$ cat config.mk
export PLATFORM = asap7
export DESIGN_NAME = binary_search3bit
export DESIGN_NICKNAME = d
export VERILOG_FILES = /design/src/rtl/binary_search3bit.sv
export SDC_FILE = /design/constraint.sdc
export NUM_CORES = 1
export LEC_CHECK = 0
export BUFFER_PORTS_ARGS = -buffer_cell BUFx4_ASAP7_75t_R
export CAP_MARGIN = 20
export CELL_PAD_IN_SITES_DETAIL_PLACEMENT = 0
export CELL_PAD_IN_SITES_GLOBAL_PLACEMENT = 1
export CORE_MARGIN = 1.2
export CORE_UTILIZATION = 46
export CORNER = WC
export DETAILED_ROUTE_END_ITERATION = 16
export GPL_ROUTABILITY_DRIVEN = 0
export GPL_TIMING_DRIVEN = 0
export PLACE_DENSITY_LB_ADDON = 0.1
export SKIP_LAST_GASP = 1
export SYNTH_ARGS = -nofsm -noshare
export SYNTH_HDL_FRONTEND = slang
export SYNTH_SLANG_ARGS = --single-unit
$ cat constraint.sdc
# times in ps, capacitances in fF
create_clock -name clk -period 560 [get_ports clk]
set_input_delay 56 -clock clk [delete_from_list [all_inputs] [get_ports clk]]
set_output_delay 56 -clock clk [all_outputs]
set_load 2 [all_outputs]
$ cat src/rtl/binary_search3bit.sv
// ============================================================================
// Module   : binary_search3bit
// Brief    : Binary search of a hidden 3-bit target through an external
//            comparator; reports the match, or an error on inconsistent flags.
// Revision : 1.0
// ============================================================================
`timescale 1ns/1ps
`default_nettype none

module binary_search3bit #(
    parameter int MAX_PROBES = 4
) (
    input  logic       clk,
    input  logic       rst,
    input  logic       start,
    input  logic       greater,
    input  logic       equal,
    input  logic       lower,
    output logic [2:0] probe,
    output logic       busy,
    output logic       done,
    output logic [2:0] result,
    output logic       found,
    output logic       err,
    output logic [2:0] probe_count
);

    typedef enum logic [1:0] {
        IDLE   = 2'd0,
        SEARCH = 2'd1,
        DONE   = 2'd2
    } state_t;

    state_t     r_state;
    logic [2:0] r_lo;
    logic [2:0] r_hi;

    logic       w_onehot;
    logic [2:0] w_cnt_next;
    logic       w_limit;
    logic [2:0] w_lo_up;
    logic [2:0] w_hi_dn;
    logic       w_fail;
    logic [2:0] w_next_lo;
    logic [2:0] w_next_hi;
    logic [2:0] w_next_probe;

    assign w_onehot   = ({greater, equal, lower} == 3'b100) ||
                        ({greater, equal, lower} == 3'b010) ||
                        ({greater, equal, lower} == 3'b001);
    assign w_cnt_next = (probe_count == 3'd7) ? 3'd7 : probe_count + 3'd1;
    assign w_limit    = (int'({29'd0, w_cnt_next}) >= MAX_PROBES);
    assign w_lo_up    = probe + 3'd1;
    assign w_hi_dn    = probe - 3'd1;

    // Midpoint sums are taken 4 bits wide so lo+hi never wraps.
    always_comb begin
        w_fail       = 1'b0;
        w_next_lo    = r_lo;
        w_next_hi    = r_hi;
        w_next_probe = probe;
        if (!w_onehot) begin
            w_fail = 1'b1;
        end else if (lower) begin
            w_next_lo    = w_lo_up;
            w_next_probe = 3'(({1'b0, w_lo_up} + {1'b0, r_hi}) >> 1);
            w_fail       = (probe == 3'd7) || (w_lo_up > r_hi) || w_limit;
        end else if (greater) begin
            w_next_hi    = w_hi_dn;
            w_next_probe = 3'(({1'b0, r_lo} + {1'b0, w_hi_dn}) >> 1);
            w_fail       = (probe == 3'd0) || (r_lo > w_hi_dn) || w_limit;
        end
    end

    always_ff @(posedge clk or posedge rst) begin
        if (rst) begin
            r_state     <= IDLE;
            probe       <= 3'd0;
            result      <= 3'd0;
            probe_count <= 3'd0;
            busy        <= 1'b0;
            done        <= 1'b0;
            found       <= 1'b0;
            err         <= 1'b0;
            r_lo        <= 3'd0;
            r_hi        <= 3'd7;
        end else begin
            case (r_state)
                IDLE: begin
                    done <= 1'b0;
                    if (start) begin
                        r_state     <= SEARCH;
                        busy        <= 1'b1;
                        r_lo        <= 3'd0;
                        r_hi        <= 3'd7;
                        probe       <= 3'd3;
                        probe_count <= 3'd0;
                        found       <= 1'b0;
                        err         <= 1'b0;
                        result      <= 3'd0;
                    end
                end
                SEARCH: begin
                    probe_count <= w_cnt_next;
                    // A match takes priority over the probe-count limit.
                    if (w_onehot && equal) begin
                        result  <= probe;
                        found   <= 1'b1;
                        busy    <= 1'b0;
                        r_state <= DONE;
                    end else if (w_fail) begin
                        err     <= 1'b1;
                        busy    <= 1'b0;
                        r_state <= DONE;
                    end else begin
                        r_lo  <= w_next_lo;
                        r_hi  <= w_next_hi;
                        probe <= w_next_probe;
                    end
                end
                DONE: begin
                    done    <= 1'b1;
                    r_state <= IDLE;
                end
                default: r_state <= IDLE;
            endcase
        end
    end

endmodule

`default_nettype wire

* Yosys cells after proc, flatten, opt, wreduce, memory -nomap -nowiden *
Index checks and enable logic that the tools add are counted.

storage, ports and cells
  output and inout bits = 13
  input bits = 6
  word-level logic and storage cells = 97
  register bits after elaboration = 21

cells by class
  magnitude comparators = 3
  add/subtract/negate cells = 5
  muxes and demuxes = 42
  equal/unequal tests = 18
  reductions and logical operators = 19

operator list
  cell                                                                number
  3-bit two-way mux                                                   19
  3-bit case mux with 2 select lines                                  5
  2-bit inequality test, second input constant                        9
  6-bit AND reduction                                                 2
  1-bit two-way mux                                                   10
  3-bit == test, second input constant                                3
  3-bit by 3-bit adder with 4-bit output                              2
  1-bit case mux with 2 select lines                                  4
  7-bit AND reduction                                                 1
  3-bit by 1-bit adder with 3-bit output, second input constant       2
  3-bit > comparator                                                  2
  1-bit logical OR                                                    6
  2-bit two-way mux                                                   3
  3-bit inequality test, second input constant                        2
  3-bit AND reduction                                                 2
  2-bit case mux with 2 select lines                                  1
  2-bit AND reduction                                                 2
  4-bit AND reduction                                                 1
  2-bit nonzero test                                                  2
  3-bit by 1-bit == test with 1-bit output, second input constant     1
  3-bit by 2-bit == test with 1-bit output, second input constant     1
  3-bit greater-or-equal comparator, second input constant            1
  3-bit zero test                                                     1
  3-bit by 1-bit subtractor with 3-bit output, second input constant  1
  other kinds (4)                                                     4

* Logic depth before layout (Yosys ltp) *
Gate-level depths: netlist of the first run.

  depth after elaboration = 10
  depth in mapped cells = 11
  gate-level depth less buffers = 10

* Worst setup path after synthesis of the first run *
OpenSTA, ideal clock, no wires.

  kind = reg2reg
  start = register probe[0]
  end = register probe[1]
  stages on the path, launching flop included = 11
  path buffers = 1
  required time = 545.9 ps
  library setup time = 14.1 ps
  data arrival time = 461.0 ps
  clock period less this slack = 475.1 ps
  slack = 84.9 ps
  path through = DFFASRHQNx1 -> BUFx6f -> INVx1 -> NOR2x1 -> FAx1 -> INVx1 -> FAx1 -> NAND2x1 -> OA21x2 -> OR3x1 -> OA33x2

on the way
  longest elaborated chain between the ends = 9
  elaborated cells on any way between the ends = 23
  those cells by class = 4 x add/sub; 2 x order compare; 2 x eq/ne; 9 x mux; 6 x reduce/logical

RTL lines
  item                                         RTL line  RTL
  from (decl)                                  19        output logic [2:0] probe,
  from (signal assigned)                       118       probe <= w_next_probe;
  3-bit by 1-bit subtractor with 3-bit output  54        assign w_hi_dn = probe - 3'd1;
  3-bit > comparator                           71        w_fail = (probe == 3'd0) || (r_lo > w_hi_dn) || w_limit;
  1-bit logical OR (2 in a row)                71
  1-bit two-way mux                            68        end else if (greater) begin
  1-bit two-way mux                            64        end else if (lower) begin
  1-bit two-way mux                            62        if (!w_onehot) begin
  2-bit inequality test (no source line)       -
  6-bit AND reduction (no source line)         -

Parallel ways exist; a longest one is shown, timed or not. The select of a mux whose other input is x is not followed.
A chain may end at the register's enable or synchronous reset.

* Worst setup path after layout of the first run *
Same ends and word-level chain as after synthesis.

==> metrics.md, run 1 <==
| Metric | Value |
|---|---|
| Outcome | complete, no violations |
| Worst r2r dst | probe[1] |
| FP Rows | 24 |
| Largest net degree at the start of global routing | 22 |
| Vias/cell | 6.18 |
| First-pass GRT wire length | 705 um |
| Async set-reset flop share out of synthesis | 100% |
| Die height | 9.24 um |
| Worst relative slew slack | 57.1% |
| # diodes | 0 |
| Clock tree from TritonCTS | done |
| PortBufs | 17 |
| CP Capture Type | flop |
| WL/cell | 1.67 um |
| # resized after CTS | 0 |
| LEAKAGE | 287 nW |
| Share of layout cells above drive strength 1 | 33.0% |
| Worst-Skew Late Latency | 71 ps |
| WP data required | 633 ps |
| Post-CTS Setup Bufs | 0 |
| Most common cell after layout, fill and taps aside | INVx1 |
| DR WL M4 | 28 um |
| Worst EP arrival | 564 ps |
| Final #Nets | 217 |
| RSZ-0062 raised after global routing | no |
| Library cells used by synthesis | 37 |
| R2R Setup Slk | 70 ps |
| WS Path Type | reg -> reg |
| Yosys top cell by area | DFFASRHQNx1 |
| H-tree level count | 1 |
| Fin crit share | 87.6% |
| Tightest Pin Transition | 137 ps |
| CTS Hold Buffers Added | 0 |
| Total CTS buffers | 3 |
| Power per Cell Area | 7970 nW/um2 |
| Fillers | 251 |
| YS warnings | 1 |
| Top cells by area, synth | DFFASRHQNx1 37%, OA21x2 5.7%, INVx1 5.5%, NAND2x1 4.9%, OR3x1 4.5% |
| I/O pins | 19 |
| Max-cap violations | 0 |
| Final min period | 490 ps |
| Yosys top cell area share | 37.0% |
| CP Launch Type | flop |
| Post-Route WL | 424 um |
| Detailed-routing wirelength on M2 | 178 um |
| Vias in the first global route | 1450 |
| Flops & latches, synth | 21 |
| Global route overflow | 0 |
| Hold Crit Class | in -> async |
| Setup TNS | 0 ps |
| Power, Total | 0.000210 W |
| Max Root-Sink Buffers | 2 |
| Detailed Place HPWL | 334 um |
| F_max | 2.04 GHz |
| Reg2reg path depth | 9 |
| Area after DPL | 25.5 um2 |
| M3 routed WL | 207 um |
| Crit path max fanout | 8 |
| Fin cells | 254 |
| Die X | 9.24 um |
| Most common flop cell mapped by yosys | DFFASRHQNx1 |
| Area Overhead vs Synth | 22.3% |
| VDD IR max | 1420 uV |
| Placed insts | 247 |
| Post-route DRC | 0 |
| Detailed Route Iter0 Violations | 44 |
| Max-slew violations | 0 |
| Mapped Cells | 162 |
| Clock Sinks | 21 |
| Die area | 85.4 um2 |
| Drt first pass iters | 3 |
| Initial Util | 49.2% |
| Avg Cell Area, Syn | 0.133 um2 |
| Root Driver | BUFx2 |
| Clock Pin Slew Worst Setup and Hold Paths | 59 ps |
| Synthesized area | 21.5 um2 |
| Reg2reg start | probe[0] |
| Final count of hold timing violations | 0 |
| Worst Skew | 6.62 ps |
| CORE AREA | 43.7 um2 |
| Final Cell Area | 26.3 um2 |
| GRT Total Usage | 6.37% |
| Most frequent cells in the layout | 27 x INVx1, 21 x DFFASRHQNx1, 21 x TIEHIx1 |
| Final setup fails | 0 |
| Register area share after synthesis | 37.0% |
| Via Count | 1569 |
| Routed Antenna Nets | 0 |
[metal layers]
metal / track usage [%] / up-vias / part of all wire [%]
M7: 0 / - / 0
M6: 0 / 0 / 0
M5: 1.47 / 0 / 2.1
M4: 1.46 / 14 / 6.6
M3: 12.6 / 75 / 49
M2: 15.2 / 876 / 42
M1: - / 604 / -
[metrics by stage]
| stage | hold WS (ps) | util, % | setup slack (ps) |
|---|---|---|---|
| after floorplan | 78.2 | - | 84.9 |
| after global placement | 83.4 | 58.4 | 72.4 |
| after detailed placement | 83.9 | 58.4 | 71.5 |
| after CTS | 27.8 | 59.3 | 69.8 |
| after global routing | 15.8 | 60.2 | 45.7 |
| final | 20.4 | 60.2 | 69.6 |
[Yosys cell counts, types with 2 or more instances]
cell type and count:
INVx1 27, DFFASRHQNx1 21, NAND2x1 12, OA21x2 12, OR3x1 11, AO21x1 8, NOR2x1 8, AND2x2 5
AND3x1 5, BUFx2 4, FAx1 4, AO221x1 3, AOI21x1 3, OA33x2 3, OAI21x1 3, OAI22x1 3
OR2x2 3, XNOR2x2 3, AND4x1 2, AOI22x1 2, BUFx6f 2, INVx2 2, MAJx2 2
[registers in the layout (all words and copies together), names as in the netlist]
register / cells
done: 1
r_hi: 3
busy: 1
err: 1
r_state: 2
found: 1
result: 3
probe_count: 3
r_lo: 3
probe: 3
[worst max-delay path, cell delays in order (launching register included)]
cell and delay [ps]:
DFFASRHQNx1 98, BUFx6f 37, XNOR2x2 71, FAx1 41
INVx1 28, FAx1 65, NAND2x1 20, OA21x2 29
OR3x1 45, OA33x2 58
[how the worst max path moves through the flow]
stage / startpoint / endpoint / slack (ps)
3_3_place_gp: probe[0] / probe[1] / 72
3_5_place_dp: probe[0] / probe[1] / 71
4_1_cts: probe[0] / probe[1] / 70
6_report: probe[0] / probe[1] / 70
5_1_grt: probe[0] / probe[1] / 46
2_1_floorplan: probe[0] / probe[1] / 85
[final cells by class]
| cell class | count | area, um2 | share of cell area (%) |
|---|---|---|---|
| Multi-Input combinational cell | 103 | 11.4 | 43.4 |
| Inverter | 29 | 1.30 | 4.93 |
| Buffer | 8 | 0.787 | 2.99 |
| Clock buffer | 4 | 0.423 | 1.61 |
| Sequential cell | 21 | 7.96 | 30.2 |
| Tap cell | 48 | 1.40 | 5.32 |
| Tie cell | 21 | 0.919 | 3.49 |
| Timing Repair Buffer | 20 | 2.10 | 7.98 |
[cells by family (layout without fill, tap and decap cells)]
kind of cell	Yosys count	count (layout)	share of synthesized area [%]
compound gates	42	42	22.8
xor+xnor	3	3	2.24
fa+ha+maj	6	6	5.01
buf+inv	37	61	9.69
flops	21	21	37.0
other cells	1	21	0.203
simple gates	52	52	23.1
[where the power goes]
part,switching [W],internal (W)
clock network,0.0000109,0.0000102
registers,0.00000918,0.0000480
logic,0.0000669,0.0000642
total,0.0000870,0.000122
Note: power is estimated with default switching activity, not from simulation.
==> run 2: changes to the inputs <==
Settings changed: ABC_CLOCK_PERIOD_IN_PS set to 560, BUFFER_PORTS_ARGS -buffer_cell BUFx4_ASAP7_75t_R to not set, CAP_MARGIN 20 to 30, CORE_UTILIZATION 46 to 50, DONT_BUFFER_PORTS set to 1.
==> run 2 against run 1 <==
Worst hold slack got worse by 0.38 ps. Via count decreased by 1.2%. Sequential share of layout area increased by 2.6 points. Sequential cell count unchanged. Clock skew increased by 0.16 ps. Non-clock buffer count decreased by 19. Count of clock-buffer cells in the layout unchanged. Clock power about the same. Critical path depth increased by 1. Die area decreased by 5.9%. Fmax decreased by 2.9%. Critical path type unchanged.
==> metrics.md, run 2 (same netlist as run 1, synthesis figures left out) <==
| Metric | Value |
|---|---|
| Outcome | complete, no violations |
| Crit path max fanout | 8 |
| Area Overhead vs Synth | 12.6% |
| Critical Path Max Stage Delay | 103 ps |
| Largest net degree at the start of global routing | 22 |
| CORE AREA | 40.2 um2 |
| # diodes | 0 |
| Fillers | 227 |
| Post-Route WL | 422 um |
| CP Launch Type | flop |
| Clock tree from TritonCTS | done |
| Sequential power share | 29.2% |
| First-pass GRT wire length | 691 um |
| WL/cell | 1.81 um |
| Final min period | 505 ps |
| Crit-path slowest cell | DFFASRHQNx1 |
| CP Capture Type | flop |
| Clock Sinks | 21 |
| Vias in the first global route | 1466 |
| Post-route DRC | 0 |
| HP Start | start |
| Final #Nets | 198 |
| Final setup fails | 0 |
| Worst EP arrival | 579 ps |
| Worst-Skew Late Latency | 70 ps |
| WS Path Type | reg -> reg |
| RSZ-0062 raised after global routing | no |
| Final count of hold timing violations | 0 |
| Power per Cell Area | 8090 nW/um2 |
| Setup TNS | 0 ps |
| Buf/Inv on CP | 3 |
| F_max | 1.98 GHz |
| Routed Antenna Nets | 0 |
| GRT Total Usage | 6.79% |
| Most frequent cells in the layout | 27 x INVx1, 21 x DFFASRHQNx1, 21 x TIEHIx1 |
| WP data required | 634 ps |
| Detailed Place HPWL | 327 um |
| Drt first pass iters | 4 |
| I/O pins | 19 |
| Via Count | 1550 |
| CP Launch Point | probe[0] |
| Max-slew violations | 0 |
| Global route overflow | 0 |
| Crit path max-delay family | buffers and inverters |
| Most common cell after layout, fill and taps aside | INVx1 |
| PortBufs | 0 |
| Die X | 8.96 um |
| Crit path cell chain | BUFx6f, INVx1, NOR2x1, FAx1, INVx1, FAx1, NAND2x1, OA21x2, OR3x1, OA33x2 |
| Util after Layout | 60.2% |
| R2R Setup Slk | 55 ps |
| P_sw | 0.0000852 W |
| VDD IR max | 2620 uV |
| Worst relative slew slack | 8.20% |
| Reg2reg start | probe[0] |
| LEAKAGE | 240 nW |
| Share of layout cells above drive strength 1 | 26.2% |
| FP Rows | 23 |
| Post-CTS Setup Bufs | 0 |
| Fin crit share | 90.2% |
| Tightest Pin Transition | 294 ps |
| Max-cap violations | 0 |
| Detailed Route Iter0 Violations | 31 |
| # resized after CTS | 0 |
| Clock Pin Slew Worst Setup and Hold Paths | 57 ps |
| P_int | 0.000111 W |
| Initial Util | 53.5% |
| Vias/cell | 6.65 |
| Root Driver | BUFx2 |
| Max Root-Sink Buffers | 2 |
| Switching Share | 43.5% |
| Hold Crit Class | in -> reg |
| Die height | 8.96 um |
| Worst Skew | 6.78 ps |
| Logic gate share of total power | 60.1% |
| Die area | 80.3 um2 |
| H-tree level count | 1 |
| Clk pwr share | 10.7% |
| Total CTS buffers | 3 |
==> run 2: routing by layer <==
layer  vias up  wire, um  part of all wire, %  track usage [%]
M6           0         0                    0                0
M7           -         0                    0                0
M2         868       155                   37             14.8
M1         566         -                    -                -
M5           0         9                  2.1             1.20
M4          13        41                  9.7             2.09
M3         103       214                   51             14.6
==> run 2: power groups by stage <==
stage / registers, W / logic [W] / clock network [W]
6_report: 0.0000573 / 0.000118 / 0.0000210
5_1_grt: 0.0000583 / 0.000124 / 0.0000229
4_1_cts: 0.0000573 / 0.000118 / 0.0000214
3_5_place_dp: 0.0000584 / 0.000117 / 0
3_3_place_gp: 0.0000581 / 0.000116 / 0
2_1_floorplan: 0.0000570 / 0.000106 / 0
==> run 2: path summary, 6_finish.rpt <==
check                                 endpoint  cells past startpoint
worst min register to register           found                      1
worst max register to register        probe[1]                     10
min in group asynchronous                found                      1
max in group asynchronous              r_hi[1]                      1
worst min-delay path            probe_count[0]                      3
worst max-delay path                  probe[1]                     10
==> run 2: layout make-up <==
type	count	area, um2	share of cell area [%]
plain buffers	8	0.787	3.25
well taps	46	1.34	5.54
flip-flops and latches	21	7.96	32.9
clock buffers	4	0.423	1.74
tie cells	21	0.919	3.79
multi-input cells	103	11.4	47.2
repair buffers	1	0.0729	0.301
inverters	29	1.30	5.35
==> run 2: timing repair <==
action,in CTS,in global routing
hold endpoints to repair,2,0
endpoints found under the setup margin,0,0
hold buffers,1,0
==> run 2: stage by stage <==
stage | hold WS, ps | power (W) | worst slack [ps] | area [um2] | cells
after floorplan | 78.2 | 0.000163 | 84.9 | 22.4 | 182
after global placement | 81.0 | 0.000175 | 60.7 | 23.7 | 228
after detailed placement | 81.5 | 0.000175 | 53.5 | 23.7 | 228
after CTS | 18.3 | 0.000196 | 53.0 | 24.2 | 233
after global routing | 13.6 | 0.000205 | 36.0 | 24.2 | 233
final | 20.0 | 0.000196 | 55.1 | 24.2 | 233
==> run 2: tightest hold or removal path, stage by stage <==
cell and delay [ps]:
BUFx2 21, AO21x1 29, AOI22x1 15
==> run 3: changes to the inputs <==
Settings changed: CTS_CLUSTER_DIAMETER set to 5, PLACE_DENSITY set to 0.79, PLACE_DENSITY_LB_ADDON 0.1 to not set, RECOVER_POWER set to 25.
==> run 3 against run 2 <==
Routed wire length is 4.7% higher. Sequential power hardly changed. Combinational power hardly changed. Sequential cell count stayed put. Worst hold slack worse by 1.6 ps. Core utilization is 0.40 points higher. Clock skew is 0.65 ps lower. Critical endpoint unchanged.
==> metrics.md, run 3 (same netlist as run 1, synthesis figures left out) <==
| Metric | Value |
|---|---|
| Outcome | complete, no violations |
| CP Capture Type | flop |
| Setup TNS | 0 ps |
| Worst Skew | 6.13 ps |
| WP data required | 632 ps |
| Final Cell Area | 24.4 um2 |
| H-tree level count | 1 |
| # resized after CTS | 0 |
| WL/cell | 1.86 um |
| Vias in the first global route | 1460 |
| # diodes | 0 |
| Global route overflow | 0 |
| Hold Crit Class | in -> async |
| Hold slack | 18.4 ps |
| Post-CTS Setup Bufs | 0 |
| Worst setup path endpoint | probe[1] |
| R2R Setup Slk | 52 ps |
| CP Launch Point | probe[0] |
| Worst relative slew slack | 55.7% |
| Largest net degree at the start of global routing | 22 |
| Worst-Skew Late Latency | 69 ps |
| Drt first pass iters | 2 |
| Post-route DRC | 0 |
| Final min period | 508 ps |
| Detailed Place HPWL | 335 um |
| Clock Sinks | 21 |
| Reg2reg path depth | 10 |
| Clock tree from TritonCTS | done |
| First-pass GRT wire length | 717 um |
| Power per Cell Area | 7850 nW/um2 |
| Crit path max fanout | 8 |
| Util after Layout | 60.6% |
| Worst r2r dst | probe[1] |
| Tightest Pin Transition | 142 ps |
| Final #Nets | 202 |
| Initial Util | 53.5% |
| Via Count | 1576 |
| Final count of hold timing violations | 0 |
| Worst EP arrival | 579 ps |
| Fin crit share | 90.7% |
| Vias/cell | 6.65 |
| Die height | 8.96 um |
| WS Path Type | reg -> reg |
| Max-slew violations | 0 |
| I/O pins | 19 |
| RSZ-0062 raised after global routing | no |
| CORE AREA | 40.2 um2 |
| Most frequent cells in the layout | 27 x INVx1, 21 x DFFASRHQNx1, 21 x TIEHIx1 |
| Final setup fails | 0 |
| Die area | 80.3 um2 |
| Clock Pin Slew Worst Setup and Hold Paths | 54 ps |
| Total CTS buffers | 3 |
| Reg2reg start | probe[0] |
| Root Driver | BUFx2 |
| LEAKAGE | 240 nW |
| Max-cap violations | 0 |
| Post-Route WL | 442 um |
| Detailed Route Iter0 Violations | 31 |
| Share of layout cells above drive strength 1 | 27.7% |
| GRT Total Usage | 7.20% |
| Area after DPL | 23.7 um2 |
| VDD IR max | 2430 uV |
| Die X | 8.96 um |
| CTS Hold Buffers Added | 1 |
| Area Overhead vs Synth | 13.3% |
| Max Root-Sink Buffers | 2 |
| Most common cell after layout, fill and taps aside | INVx1 |
| PortBufs | 0 |
| FP Rows | 23 |
| F_max | 1.97 GHz |
| Routed Antenna Nets | 0 |
| CP Launch Type | flop |
[run 3: report_power, final]
group          internal [W]  switching, W
clock network    0.00000567     0.0000102
logic             0.0000526     0.0000655
registers         0.0000480    0.00000940
total              0.000106     0.0000851
[run 3: metal layers]
layer / vias up / routed length (um) / track usage [%]
M7: - / 0 / 0
M6: 0 / 0 / 0
M5: 0 / 16 / 2.23
M4: 12 / 46 / 1.82
M3: 101 / 211 / 14.4
M2: 889 / 167 / 16.6
M1: 574 / - / -
[run 3: per-stage QoR]
step                setup slack (ps)  power, W  instances
finish                          52.2  0.000192        237
global route                    33.3  0.000201        237
CTS                             52.5  0.000192        233
detailed placement              55.2  0.000176        228
global placement                59.6  0.000175        228
floorplan                       84.9  0.000163        182
[run 3: worst min-delay path by stage]
| stage | to | slack [ps] | start | cells after the start |
|---|---|---|---|---|
| global placement | probe_count[0] | 81 | start | 2 |
| detailed placement | probe_count[0] | 83 | start | 2 |
| global route | found | 12 | rst | 3 |
| floorplan | probe_count[0] | 78 | start | 2 |
| finish | found | 18 | rst | 3 |
| CTS | probe_count[0] | 21 | start | 3 |
[run 3: cell type report]
cell class / instances / area [um2]
flip-flops and latches: 21 / 7.96
repair buffers: 5 / 0.365
well taps: 46 / 1.34
plain buffers: 8 / 0.787
clock buffers: 4 / 0.292
tie cells: 21 / 0.919
inverters: 29 / 1.30
multi-input cells: 103 / 11.4
fillers: 233 / 15.8
[run 3: worst max-delay path, cell delays in order (launching register included)]
cell and delay, ps:
DFFASRHQNx1 106, BUFx6f 42, INVx1 42, NOR2x1 38, FAx1 36, INVx1 27
FAx1 66, NAND2x1 21, OA21x2 29, OR3x1 45, OA33x2 58
